[src/rtl/memory_request_arbiter.sv]
// Arbitrates instruction and data requesters onto one single-port RAM.
// Data has priority, bounded by an anti-starvation streak; each access has a watchdog timeout.
module memory_request_arbiter #(
  parameter int ADDR_W  = 32,
  parameter int DATA_W  = 32,
  parameter int TIMEOUT = 255
) (
  input  logic              CLK,
  input  logic              RST,
  input  logic              iREN,
  input  logic [ADDR_W-1:0] iaddr,
  input  logic              dREN,
  input  logic              dWEN,
  input  logic [ADDR_W-1:0] daddr,
  input  logic [DATA_W-1:0] dstore,
  output logic              ihit,
  output logic [DATA_W-1:0] iload,
  output logic              dhit,
  output logic [DATA_W-1:0] dload,
  output logic              ramREN,
  output logic              ramWEN,
  output logic [ADDR_W-1:0] ramaddr,
  output logic [DATA_W-1:0] ramstore,
  input  logic [DATA_W-1:0] ramload,
  input  logic              ramready,
  output logic              busy,
  output logic              err
);

  typedef enum logic [1:0] {
    IDLE = 2'd0,
    IACC = 2'd1,
    DACC = 2'd2,
    RESP = 2'd3
  } state_t;

  localparam logic [7:0] LP_LAST_CYC = 8'(TIMEOUT - 1);

  state_t            r_state;
  logic [7:0]        r_cnt;
  logic [1:0]        r_dgrants;
  logic              r_wen;
  logic [ADDR_W-1:0] r_addr;
  logic [DATA_W-1:0] r_store;
  logic              r_ramren;
  logic              r_ramwen;
  logic              r_ihit;
  logic              r_dhit;
  logic              r_busy;
  logic              r_err;
  logic [DATA_W-1:0] r_iload;
  logic [DATA_W-1:0] r_dload;

  logic w_dreq;
  logic w_grant_d;
  logic w_timeout;
  logic w_done;

  // Data wins unless it has already taken two grants in a row past a waiting fetch.
  assign w_dreq    = dREN | dWEN;
  assign w_grant_d = w_dreq && !(iREN && (r_dgrants == 2'd2));
  assign w_timeout = (r_cnt == LP_LAST_CYC);
  assign w_done    = ramready || w_timeout;

  // NOTE: every state element uses <= so all registers update together at the edge.
  always_ff @(posedge CLK or posedge RST) begin
    if (RST) begin
      r_state   <= IDLE;
      r_cnt     <= '0;
      r_dgrants <= '0;
      r_wen     <= 1'b0;
      r_addr    <= '0;
      r_store   <= '0;
      r_ramren  <= 1'b0;
      r_ramwen  <= 1'b0;
      r_ihit    <= 1'b0;
      r_dhit    <= 1'b0;
      r_busy    <= 1'b0;
      r_err     <= 1'b0;
      r_iload   <= '0;
      r_dload   <= '0;
    end else begin
      r_ihit <= 1'b0;
      r_dhit <= 1'b0;
      case (r_state)
        IDLE: begin
          if (w_grant_d) begin
            r_addr    <= daddr;
            r_store   <= dstore;
            r_wen     <= dWEN;
            r_ramren  <= !dWEN;
            r_ramwen  <= dWEN;
            r_cnt     <= '0;
            r_dgrants <= iREN ? (r_dgrants + 2'd1) : 2'd0;
            r_busy    <= 1'b1;
            r_state   <= DACC;
          end else if (iREN) begin
            r_addr    <= iaddr;
            r_wen     <= 1'b0;
            r_ramren  <= 1'b1;
            r_ramwen  <= 1'b0;
            r_cnt     <= '0;
            r_dgrants <= 2'd0;
            r_busy    <= 1'b1;
            r_state   <= IACC;
          end
        end
        IACC, DACC: begin
          if (w_done) begin
            r_ramren <= 1'b0;
            r_ramwen <= 1'b0;
            // A ready on the final counted cycle still wins over the timeout.
            if (!ramready) r_err <= 1'b1;
            if (r_state == IACC) begin
              r_iload <= ramready ? ramload : '1;
              r_ihit  <= 1'b1;
            end else begin
              if (!r_wen) r_dload <= ramready ? ramload : '1;
              r_dhit <= 1'b1;
            end
            r_state <= RESP;
          end else begin
            r_cnt <= r_cnt + 8'd1;
          end
        end
        RESP: begin
          r_busy  <= 1'b0;
          r_state <= IDLE;
        end
        default: r_state <= IDLE;
      endcase
    end
  end

  assign ihit     = r_ihit;
  assign dhit     = r_dhit;
  assign iload    = r_iload;
  assign dload    = r_dload;
  assign ramREN   = r_ramren;
  assign ramWEN   = r_ramwen;
  assign ramaddr  = r_addr;
  assign ramstore = r_store;
  assign busy     = r_busy;
  assign err      = r_err;

endmodule

[config.mk]
export PLATFORM = asap7
export DESIGN_NAME = memory_request_arbiter
export DESIGN_NICKNAME = d
export VERILOG_FILES = /design/src/rtl/memory_request_arbiter.sv
export SDC_FILE = /design/constraint.sdc
export NUM_CORES = 1
export LEC_CHECK = 0
export ABC_AREA = 1
export BUFFER_PORTS_ARGS = -buffer_cell BUFx2_ASAP7_75t_R
export CAP_MARGIN = 20
export CORE_ASPECT_RATIO = 0.8
export CORE_MARGIN = 1.5
export CORE_UTILIZATION = 30
export CORNER = WC
export CTS_BUF_LIST = BUFx8_ASAP7_75t_R BUFx16f_ASAP7_75t_R
export DETAILED_ROUTE_END_ITERATION = 12
export PLACE_DENSITY_LB_ADDON = 0.08
export SYNTH_ARGS = -nofsm -noshare
export SYNTH_HDL_FRONTEND = slang
export SYNTH_SLANG_ARGS = --single-unit
export TNS_END_PERCENT = 50
[constraint.sdc]
# times in ps, capacitances in fF
create_clock -name CLK -period 1125 [get_ports CLK]
set_input_delay 56.25 -clock CLK [delete_from_list [all_inputs] [get_ports CLK]]
set_output_delay 56.25 -clock CLK [all_outputs]
set_load 1 [all_outputs]
# After elaboration in Yosys (flattened, before gate mapping)

Index checks and enable logic that the tools add are counted.

Mux-type cells: 29
$add $sub $neg: 2
$mul: 0
Magnitude comparators: 0
Divide/modulo/power cells: 0
Reductions and logical operators: 19
Shift operators: 0
Equality and inequality tests: 8
Bitwise operators: 4

Operators by type and width:

| cell                  | number |
|---|---|
| $mux W32              | 3 |
| $mux W8               | 3 |
| $pmux W8 S2           | 1 |
| $mux W1               | 12 |
| $mux W2               | 6 |
| $reduce_and A3 Y1     | 4 |
| $add A8 B1 Y8 const B | 1 |
| $eq A8 B8 Y1 const B  | 1 |
| $reduce_and A2 Y1     | 4 |
| $eq A2 B2 Y1 const B  | 3 |
| $pmux W1 S2           | 3 |
| $pmux W2 S3           | 1 |
| $reduce_bool A2 Y1    | 3 |
| $ne A2 B2 Y1 const B  | 2 |
| $reduce_and A4 Y1     | 1 |
| $ne A3 B3 Y1 const B  | 1 |
| $not A1 Y1            | 3 |
| $add A2 B1 Y2 const B | 1 |
| $eq A2 B1 Y1 const B  | 1 |
| $logic_and A1 B1 Y1   | 2 |
| $logic_not A1 Y1      | 2 |
| $logic_not A2 Y1      | 1 |
| $reduce_or A2 Y1      | 1 |
| $logic_or A1 B1 Y1    | 1 |
| $or A1 B1 Y1          | 1 |

Input port bits: 134
Memories kept: 0
Bits in writable memories: 0
Bits in registers: 147
Memory bits (read-only): 0
Latch bits: 0
Output and inout port bits: 134

# Depth between registers and ports, before layout

Gate-level depths: netlist of run 1.

Depth after elaboration: 6
Depth in mapped cells: 8
Gate-level depth less buffers: 7

# Worst setup path before layout of run 1

No wires, ideal clock.

Kind: register to register
From: register r_cnt[3]
To: register r_iload[0] (netlist: iload[0])
Stages on the path, launching flop included: 7
Clock period less this slack: 387.9 ps
Setup time: 37.1 ps
Path slack: 737.1 ps
Data required time: 1,087.9 ps
Arrival: 350.8 ps
Cell sequence: DFFASRHQNx1 -> NOR2x2 -> NAND2x2 -> OAI21x1 -> NAND2x2 -> BUFx12f -> AOI21x1

Word-level cells in the longest chain between the ends: 3

Ends and longest elaborated chain:

| item                        | line | source |
|---|---|---|
| start: declaration          | 40   | `logic [7:0] r_cnt;` |
| start signal: assignment    | 123  | `r_cnt <= r_cnt + 8'd1;` |
| $eq A8 B8 Y1                | 62   | `assign w_timeout = (r_cnt == LP_LAST_CYC);` |
| $logic_or A1 B1 Y1          | 63   | `assign w_done = ramready \|\| w_timeout;` |
| $reduce_and A3 Y1 (no line) | n/a  |  |
| end signal: assignment      | 115  | `r_iload <= ramready ? ramload : '1;` |
| end: declaration            | 51   | `logic [DATA_W-1:0] r_iload;` |

No other way between the ends.
A chain may end at the register's enable or synchronous reset.

# Worst setup path after layout of run 1

From: register r_state[0]
To: register r_addr[31] (netlist: ramaddr[31])

Word-level cells in the longest chain between the ends: 2

Ends and longest elaborated chain:

| item                        | line | source |
|---|---|---|
| start: declaration          | 39   | `state_t r_state;` |
| start signal: assignment    | 68   | `r_state <= IDLE;` |
| start signal: assignment    | 96   | `r_state <= DACC;` |
| start signal: assignment    | 105  | `r_state <= IACC;` |
| $logic_not A2 Y1            | 85   | `case (r_state)` |
| $reduce_and A2 Y1 (no line) | n/a  |  |
| end signal: assignment      | 88   | `r_addr <= daddr;` |
| end signal: assignment      | 98   | `r_addr <= iaddr;` |
| end: declaration            | 43   | `logic [ADDR_W-1:0] r_addr;` |

No other way between the ends.

==> reports/results.ini, run 1 <==
[outcome]
status=finished, final reports clean

[route]
first_iter_violations=159
wl_m2_mm=1.08
drc=0
vias=8497
route.m3.wl_mm=1.33
drt_pass1_iterations=3
routed_wl_mm=2.85
wl_m4_um=201
wl_per_cell_um=2.00
via_per_inst=5.95
ant_nets=0

[clocking]
clock_latency_ps=113
cts_setup_buffers=0
h-tree-depth=4
cts-root-buf=BUFx8
cts_tree=built
path_clk_slew_ps=19
cts_buffer_depth=2
cts_buffers=17
cts_sinks=147

[sta]
drv_slew=0
fin_crit_sh_pct=54.2
fmax_mhz=1640
hold_viol=0
fin_setup_tns_ps=0
fin_worst_skew_ps=8.27
fin_crit_ps=609
rsz0062_at_grt=no
setup_violations=0
maxSlewHeadroom_pct=18.1
worst_pin_slew_ps=262

[global_route]
track_usage_pct=7.12
grt_pass1_vias=8192
grt_pass1_wl_mm=4.42
grt_max_degree=63
grt-ovfl-total=0

[yosys]
yosys_warnings=1
ys_ff_latch=147
yosysSeqAreaShare_pct=51.0
synth_cell_type_count=29
syn-mean-instance-area_sq_um=0.143
synth_area_sq_um=109
syn_inst=763

[critical_path]
r2r-end=ramaddr[31]
crit_fanout=57
cp_slowest_cell=BUFx5
reg2regPathDepth=6
worstPathArrival_ps=689
r2r_start=r_state[0]
critPathCaptureType=register
crit_path_start_kind=register
r2r_slack_ps=516
critPathMaxStageDelay_ps=142
critPathKind=register to register
cp_cell_sequence=NAND2x2 > AO21x2 > BUFx5 > AOI21x1 > AOI22x1 > BUFx2
crit_required_ps=1204

[layout]
area_growth_pct=38.4
finalInstanceArea_sq_um=151
final_nets=1425
drive_above_1_share_pct=36.5
layout_common_cells=BUFx2 (408), INVx1 (184), DFFASRHQNx1 (147), TIEHIx1 (147), AOI21x1 (100)
layout_commonest_cell=BUFx2
regArea_sq_um=55.7
multi_input_area_sq_um=40.1
nFillCells=2017
diodes=0

[floorplan]
ioPinCount=268
rows=62
dieWidth_um=24.3
start_util_pct=30.7
die_area_sq_um=488
dieHeight_um=20.1
fp.coreArea_sq_um=356

[power]
internal-power_mw=0.437
switching_share_pct=36.8
peakVddDrop_v=0.00170
pwr-share-clk_pct=20.8
pwr_density_cell_nw_per_um2=4590
p_comb_share_pct=42.9
seq_power_share_pct=36.3
p_sw_mw=0.255
p_leak_nw=1400

[job]
cap_violations=0

[placed_design]
dp_hpwl_mm=2.11
port_buffers=267
place_area_sq_um=135
place.gp.congestion=0.538

[min_path]
min_path_type=primary input to asynchronous set/reset pin

-- critical path: cells and delay by family, from the launching register on --
family	cells	cell delay [ps]
buffers and inverters	2	181
flip-flops	1	135
AO/OA/AOI/OAI	3	168
AND/OR/NAND/NOR	1	49
-- cell type report --
class | instances | area share [%]
Sequential cell | 147 | 36.9
Timing Repair Buffer | 412 | 20.0
Clock buffer | 19 | 3.75
Multi-Input combinational cell | 378 | 26.5
Tie cell | 147 | 4.26
Tap cell | 124 | 2.39
Inverter | 188 | 5.54
Clock inverter | 13 | 0.685
-- layer usage --
layer  track usage [%]  part of all wire (%)  vias up
M1                   -                     -     3297
M2                15.0                    38     4580
M3                13.8                    47      415
M4                2.68                   7.1      205
M5                3.66                   8.6        0
M6                   0                     0        0
M7                   0                     0        -
-- state kept, by name, indices dropped and copies added (netlist names) --
register	flops
dhit	1
err	1
ramREN	1
r_wen	1
ihit	1
dload	32
busy	1
ramstore	32
ramaddr	32
r_state	2
ramWEN	1
iload	32
r_cnt	8
r_dgrants	2
-- logic make-up (layout without fill, tap and decap cells) --
logic type,after synthesis,after routing,share of synthesized area [%]
compound gates,190,190,20.1
other cells,1,147,0.0401
buf+inv,237,632,12.2
flops,147,147,51.0
simple gates,185,185,16.1
xor+xnor,3,3,0.441
-- synthesized netlist by cell type, drive strengths merged --
cell / n / share of area (%)
AOI22: 32 / 4.3
TIEHI: 1 / 0.040
NOR2: 52 / 4.4
XOR2: 3 / 0.44
OAI21: 14 / 1.5
AO22: 1 / 0.13
AO21: 39 / 3.1
OA211: 1 / 0.11
BUF: 49 / 4.6
AO32: 1 / 0.11
AOI21: 100 / 11
AND4: 32 / 3.0
AND3: 33 / 2.6
NOR3: 1 / 0.15
NAND3: 3 / 0.56
NAND2: 55 / 4.6
INV: 188 / 7.6
DFFASRHQN: 147 / 51
OA21: 2 / 0.19
AND2: 9 / 0.72
-- stage by stage --
stage	power [mW]	cells	util [%]	hold slack, ps	worst slack, ps
floorplan	0.451	909	-	66.8	366
CTS	0.701	1428	42.4	0.335	534
global route	0.726	1428	42.4	0.995	499
global placement	0.532	1261	37.8	83.7	562
finish	0.693	1428	42.4	0.369	516
detailed placement	0.533	1261	37.8	83.2	557
-- timing repair --
item                                    4_1_cts  5_1_grt
hold buffers                                135        0
endpoints found under the hold margin        66        0
gates resized for setup                       0        0
endpoints found under the setup margin        0        0
-- worst max path at each step --
stage	startpoint	to	slack, ps	cells past startpoint
finish	r_state[0]	ramaddr[31]	516	6
global route	r_state[0]	ramaddr[28]	499	6
CTS	r_state[0]	ramaddr[31]	534	6
detailed placement	r_state[1]	iload[31]	557	6
global placement	r_state[1]	iload[1]	562	6
floorplan	RST	busy	366	1
-- power groups by stage --
| stage | Combinational, mW | Clock, mW | Sequential [mW] |
|---|---|---|---|
| finish | 0.297 | 0.144 | 0.252 |
| global route | 0.319 | 0.151 | 0.256 |
| CTS | 0.303 | 0.147 | 0.252 |
| detailed placement | 0.280 | 0 | 0.253 |
| global placement | 0.278 | 0 | 0.254 |
| floorplan | 0.205 | 0 | 0.246 |
Power figures use the tool's default switching activity.
==> run 2, diff against run 1 <==
ABC_AREA = 0   (was 1)
clock period = 560 ps   (was 1125 ps; I/O delays follow)
==> reports/results.ini, run 2 <==
[yosys]
yosys_warnings=1  ; unchanged
synth.most_common_cell=INVx1  ; unchanged
synthXorXnorAreaFrac_pct=1.18  ; was 0.441%
syn-mean-instance-area_sq_um=0.140  ; was 0.143 sq um
synthTopCellsByCount=INVx1 (180), DFFASRHQNx1 (147), AO21x1 (73), OA21x2 (66), AOI21x1 (65)  ; was INVx1 (184), DFFASRHQNx1 (147), AOI21x1 (100), NAND2x1 (51), NOR2x1 (47)
synth_comb_area_leader=compound AO/OA/AOI/OAI gates  ; unchanged
ys_async_sr_fraction_pct=100  ; unchanged
synth_area_sq_um=109  ; about the same
synth_cell_type_count=29  ; unchanged
synth_top_cell_area_share_pct=51.1  ; was 51.0%
synthSimpleGateAreaFrac_pct=11.8  ; was 16.1%
ys_ff_latch=147  ; unchanged
synth_compound_area_share_pct=23.7  ; was 20.1%
yosys.area.top_type=DFFASRHQNx1  ; unchanged
yosysSeqAreaShare_pct=51.1  ; was 51.0%
synth-main-ff-cell=DFFASRHQNx1  ; unchanged
synthAdderAreaFrac_pct=0  ; unchanged
synth_area_leaders=DFFASRHQNx1 (51%), INVx1 (7.2%), AOI21x1 (7.0%)  ; was DFFASRHQNx1 (51%), AOI21x1 (11%), INVx1 (7.4%)
syn_inst=780  ; was 763

[critical_path]
crit_path_start_kind=register  ; unchanged
cp_slowest_cell=DFFASRHQNx1  ; was BUFx5
critPathMaxStageDelay_ps=111  ; was 142 ps
critPathKind=register to register  ; unchanged
cp_cell_sequence=OR3x1 > OR4x1 > AO21x2 > BUFx5 > AOI21x1  ; was NAND2x2 > AO21x2 > BUFx5 > AOI21x1 > AOI22x1 > BUFx2
crit_required_ps=634  ; was 1204 ps
crit_fanout=32  ; was 57
critPathCaptureType=register  ; unchanged
reg2regPathDepth=5  ; was 6
worstPathArrival_ps=536  ; was 689 ps

[clocking]
cts_buffers=17  ; unchanged
holdBufCountCts=163  ; was 135
cts_tree=built  ; unchanged
h-tree-depth=4  ; unchanged
path_clk_slew_ps=19  ; about the same
cts_setup_buffers=0  ; unchanged
clock_latency_ps=114  ; was 113 ps
cts_resized=0  ; unchanged
cts_sinks=147  ; unchanged
cts_buffer_depth=2  ; unchanged
cts-root-buf=BUFx8  ; unchanged

[power]
pwr-share-clk_pct=20.0  ; was 20.8%
internal-power_mw=0.928  ; was 0.437 mW
p_leak_nw=1470  ; was 1400 nW
p_comb_share_pct=44.9  ; was 42.9%
peakVddDrop_v=0.00396  ; was 0.00170 V
seq_power_share_pct=35.1  ; was 36.3%
p_sw_mw=0.481  ; was 0.255 mW
pwr_density_cell_nw_per_um2=9130  ; was 4590 nW/um^2
switching_share_pct=34.1  ; was 36.8%

[layout]
area_growth_pct=41.8  ; was 38.4%
multi_input_area_sq_um=40.0  ; was 40.1 sq um
regArea_sq_um=55.7  ; unchanged
finalInstanceArea_sq_um=155  ; was 151 sq um
layout_commonest_cell=BUFx2  ; unchanged
drive_above_1_share_pct=45.4  ; was 36.5%
nFillCells=1930  ; was 2,017
layout_common_cells=BUFx2 (452), INVx1 (182), DFFASRHQNx1 (147), TIEHIx1 (147), AO21x1 (72)  ; was BUFx2 (408), INVx1 (184), DFFASRHQNx1 (147), TIEHIx1 (147), AOI21x1 (100)
final_nets=1476  ; was 1,425
diodes=0  ; unchanged

[global_route]
grt_max_degree=89  ; was 63
track_usage_pct=7.82  ; was 7.12%
grt_pass1_wl_mm=4.82  ; was 4.42 mm
grt_pass1_vias=8760  ; was 8,192
grt-ovfl-total=0  ; unchanged

[route]
ant_nets=0  ; unchanged
first_iter_violations=179  ; was 159
wl_per_cell_um=2.14  ; was 2.00 um
routed_wl_mm=3.16  ; was 2.85 mm
drc=0  ; unchanged
vias=9310  ; was 8,497
via_per_inst=6.30  ; was 5.95
drt_pass1_iterations=4  ; was 3

[floorplan]
fp.coreArea_sq_um=356  ; unchanged
start_util_pct=30.6  ; was 30.7%
die_area_sq_um=487  ; was 488 sq um
dieHeight_um=20.0  ; was 20.1 um
rows=62  ; unchanged
ioPinCount=268  ; unchanged
dieWidth_um=24.3  ; about the same

[sta]
fin_crit_sh_pct=82.6  ; was 54.2%
maxSlewHeadroom_pct=37.9  ; was 18.1%
hold_ws_ps=3.87  ; was 0.369 ps
setup_ws_ps=97.4  ; was 516 ps
fmax_mhz=2160  ; was 1640 MHz
fin_worst_skew_ps=8.52  ; was 8.27 ps
fin_setup_tns_ps=0  ; unchanged
worst_pin_slew_ps=199  ; was 262 ps
rsz0062_at_grt=no  ; unchanged
setup_violations=0  ; unchanged
drv_slew=0  ; unchanged
hold_viol=0  ; unchanged
fin_crit_ps=463  ; was 609 ps

[placed_design]
place_area_sq_um=135  ; about the same
post-place-ws_ps=109  ; was 557 ps
port_buffers=267  ; unchanged
place.gp.congestion=0.531  ; was 0.538
dp_hpwl_mm=2.26  ; was 2.11 mm

[min_path]
min_path_type=primary input to register  ; was primary input to asynchronous set/reset pin
whs_path_depth=5

[job]
cap_violations=0  ; unchanged

[outcome]
status=finished, final reports clean  ; unchanged

[run 2: cell types whose count changed after synthesis, moves of 12 or more]
cell and delta:
AOI22x1 -32, BUFx2 +32, NOR2x1 -43, OAI21x1 -12
AND5x1 +34, AND4x1 -32, AOI21x1 -35, NAND2x1 -14
OA21x2 +64, OA211x2 +34, AO21x1 +34
[run 2: worst paths after layout]
check,start,endpoint,slack [ps]
worst max-delay path,r_cnt[1],dload[16],97
worst min-delay path,ramload[5],iload[5],4
worst max register to register,r_cnt[1],dload[16],97
worst min register to register,iload[27],iload[27],83
max in group asynchronous,RST,iload[5],390
min in group asynchronous,RST,iload[4],16
[run 2: cell type report]
cell class | count | share of cell area (%)
flip-flops and latches | 147 | 36.1
multi-input cells | 388 | 25.9
repair buffers | 461 | 22.2
inverters | 180 | 5.14
tie cells | 147 | 4.16
clock buffers | 19 | 3.66
well taps | 124 | 2.34
clock inverters | 12 | 0.528
[run 2: power by group through the flow]
| stage | Combinational (mW) | Sequential [mW] | Clock [mW] |
|---|---|---|---|
| floorplan | 0.429 | 0.487 | 0 |
| global placement | 0.596 | 0.499 | 0 |
| detailed placement | 0.597 | 0.498 | 0 |
| CTS | 0.643 | 0.495 | 0.287 |
| global route | 0.678 | 0.502 | 0.295 |
| finish | 0.633 | 0.494 | 0.282 |
[run 2: kinds of logic after synthesis]
group	after synthesis
AO/OA/AOI/OAI	246
other	1
AND/OR/NAND/NOR	134
buffers and inverters	244
flip-flops	147
XOR/XNOR	8
[run 2: per-layer routing]
layer	vias to the layer above	wire length [um]	GRT usage, %
M1	3527	-	-
M2	5125	1280	17.7
M3	479	1370	13.8
M4	179	318	4.24
M5	0	190	3.07
M6	0	0	0
M7	-	0	0
[run 2: through the flow]
| stage | std cells | power [mW] | util [%] |
|---|---|---|---|
| 2_1_floorplan | 926 | 0.916 | - |
| 3_3_place_gp | 1277 | 1.09 | 38.0 |
| 3_5_place_dp | 1277 | 1.10 | 38.0 |
| 4_1_cts | 1471 | 1.42 | 43.1 |
| 5_1_grt | 1478 | 1.48 | 43.4 |
| 6_report | 1478 | 1.41 | 43.4 |
[run 2: critical path, delay by kind of cell (launching register included)]
kind	cells	cell delay (ps)
AO/OA/AOI/OAI	2	78
buffers and inverters	1	66
flip-flops	1	111
AND/OR/NAND/NOR	2	156
==> run 3, diff against run 2 <==
ABC_AREA = 1   (was 0)
clock period = 470 ps   (was 560 ps; I/O delays follow)
==> reports/results.ini, run 3 (synthesis results as in run 1) <==
[outcome]
status=finished with violations  ; was finished, final reports clean
violations=negative hold slack

[sta]
drv_slew=0  ; unchanged
maxSlewHeadroom_pct=23.7  ; was 37.9%
hold_ws_ps=-1.02  ; was 3.87 ps
rsz0062_at_grt=no  ; unchanged
fin_setup_tns_ps=0  ; unchanged
fin_crit_sh_pct=97.6  ; was 82.6%
fin_worst_skew_ps=14.1  ; was 8.52 ps
setup_violations=0  ; unchanged
worst_pin_slew_ps=244  ; was 199 ps
fin_crit_ps=458  ; was 463 ps
fmax_mhz=2180  ; was 2160 MHz
hold_viol=2  ; was 0

[route]
wl_per_cell_um=1.82  ; was 2.14 um
via_per_inst=5.72  ; was 6.30
drc=0  ; unchanged
wl_m4_um=221  ; was 318 um
routed_wl_mm=3.03  ; was 3.16 mm
wl_m2_mm=1.11  ; was 1.28 mm
route.m3.wl_mm=1.48  ; was 1.37 mm
ant_nets=0  ; unchanged
first_iter_violations=215  ; was 179
drt_pass1_iterations=4  ; unchanged
vias=9513  ; was 9,310

[clocking]
cts_buffers=17  ; unchanged
cts-root-buf=BUFx8  ; unchanged
h-tree-depth=4  ; unchanged
cts_tree=built  ; unchanged
cts_buffer_depth=2  ; unchanged
path_clk_slew_ps=19  ; about the same
clock_latency_ps=119  ; was 114 ps
cts_sinks=147  ; unchanged

[global_route]
grt_pass1_vias=9044  ; was 8,760
grt-ovfl-total=0  ; unchanged
grt_max_degree=75  ; was 89
grt_pass1_wl_mm=4.67  ; was 4.82 mm
track_usage_pct=7.46  ; was 7.82%

[critical_path]
crit_fanout=32  ; unchanged
r2r-end=ramaddr[15]  ; was dload[16]
critPathKind=register to register  ; unchanged
crit_end=ramaddr[15]  ; was dload[16]
crit_start=r_dgrants[0]  ; was r_cnt[1]
worstPathArrival_ps=537  ; was 536 ps
r2r_start=r_dgrants[0]  ; was r_cnt[1]
r2r_slack_ps=12  ; was 97 ps
crit_path_start_kind=register  ; unchanged
crit_required_ps=548  ; was 634 ps
critPathCaptureType=register  ; unchanged
reg2regPathDepth=7  ; was 5

[floorplan]
rows=62  ; unchanged
die_area_sq_um=488  ; was 487 sq um
start_util_pct=30.7  ; was 30.6%
fp.coreArea_sq_um=356  ; unchanged
dieWidth_um=24.3  ; about the same
dieHeight_um=20.1  ; was 20.0 um
ioPinCount=268  ; unchanged

[power]
fin_total_pwr_mw=1.73  ; was 1.41 mW
p_leak_nw=1680  ; was 1470 nW
pwr_density_cell_nw_per_um2=10200  ; was 9130 nW/um^2
peakVddDrop_v=0.00432  ; was 0.00396 V

[layout]
drive_above_1_share_pct=46.0  ; was 45.4%
fin_cells=1662  ; was 1,478
area_growth_pct=54.9  ; was 41.8%
layout_common_cells=BUFx2 (626), INVx1 (186), DFFASRHQNx1 (147), TIEHIx1 (147), AOI21x1 (100)  ; was BUFx2 (452), INVx1 (182), DFFASRHQNx1 (147), TIEHIx1 (147), AO21x1 (72)
final_nets=1660  ; was 1,476
nFillCells=1965  ; was 1,930
layout_commonest_cell=BUFx2  ; unchanged
diodes=0  ; unchanged

[placed_design]
dp.cells=1280  ; was 1,277
port_buffers=267  ; unchanged
place.gp.congestion=0.535  ; was 0.531
dp_hpwl_mm=2.12  ; was 2.26 mm

[job]
cap_violations=0  ; unchanged

[min_path]
min_path_type=primary input to asynchronous set/reset pin  ; was primary input to register

==> run 3: final cells by class <==
cell class / count / area [sq um] / share of cell area, %
well taps: 124 / 3.62 / 2.14
multi-input cells: 378 / 40.1 / 23.7
flip-flops and latches: 147 / 55.7 / 32.9
clock buffers: 20 / 5.83 / 3.45
repair buffers: 647 / 48.3 / 28.6
tie cells: 147 / 6.43 / 3.80
clock inverters: 11 / 0.773 / 0.457
inverters: 188 / 8.40 / 4.97
==> run 3: metrics by stage <==
step                instance area [sq um]  utilization, %  setup WS [ps]  hold WS [ps]
floorplan                             116               -           82.1          34.1
global placement                      137            38.4           56.8          59.7
detailed placement                    137            38.4           48.8          60.4
CTS                                   163            45.7           18.5         -56.5
global route                          169            47.5         0.0493         0.202
finish                                169            47.5           11.5         -1.02
==> run 3: how the worst min path moves through the flow <==
stage / startpoint / end / slack [ps] / cells after the start
5_1_grt: daddr[11] / ramaddr[11] / 0.2 / 5
2_1_floorplan: dstore[25] / ramstore[25] / 34 / 1
3_3_place_gp: dstore[28] / ramstore[28] / 60 / 2
4_1_cts: daddr[17] / ramaddr[17] / -57 / 3
3_5_place_dp: dstore[25] / ramstore[25] / 60 / 2
6_report: RST / iload[30] / -1 / 4
==> run 3: metal layers <==
layer | global-route usage (%) | vias up | share of wire, %
M4 | 2.70 | 209 | 7.3
M5 | 3.46 | 0 | 7.0
M1 | - | 3766 | -
M6 | 0 | 0 | 0
M2 | 15.8 | 5072 | 37
M3 | 14.7 | 466 | 49
M7 | 0 | - | 0
==> run 3: worst max-delay path, stage by stage (launching register included) <==
cell,delay [ps]
DFFASRHQNx1,96
AND2x2,42
AO21x2,45
BUFx3,99
AOI21x1,34
BUFx2,39
AOI22x1,20
BUFx2,31
==> run 3: timing repair <==
action                                 in CTS  in global routing
gates resized for setup                     0                  0
setup buffers                               0                  0
hold buffers                              265                 86
endpoints found under the hold margin     205                 30
setup endpoints to repair                   0                  0
==> run 3: where the power goes <==
part | switching, mW | leakage, nW | total, mW | internal, mW
clock | 0.130 | 137 | 0.344 | 0.214
combinational | 0.395 | 1170 | 0.791 | 0.395
sequential | 0.102 | 374 | 0.596 | 0.494
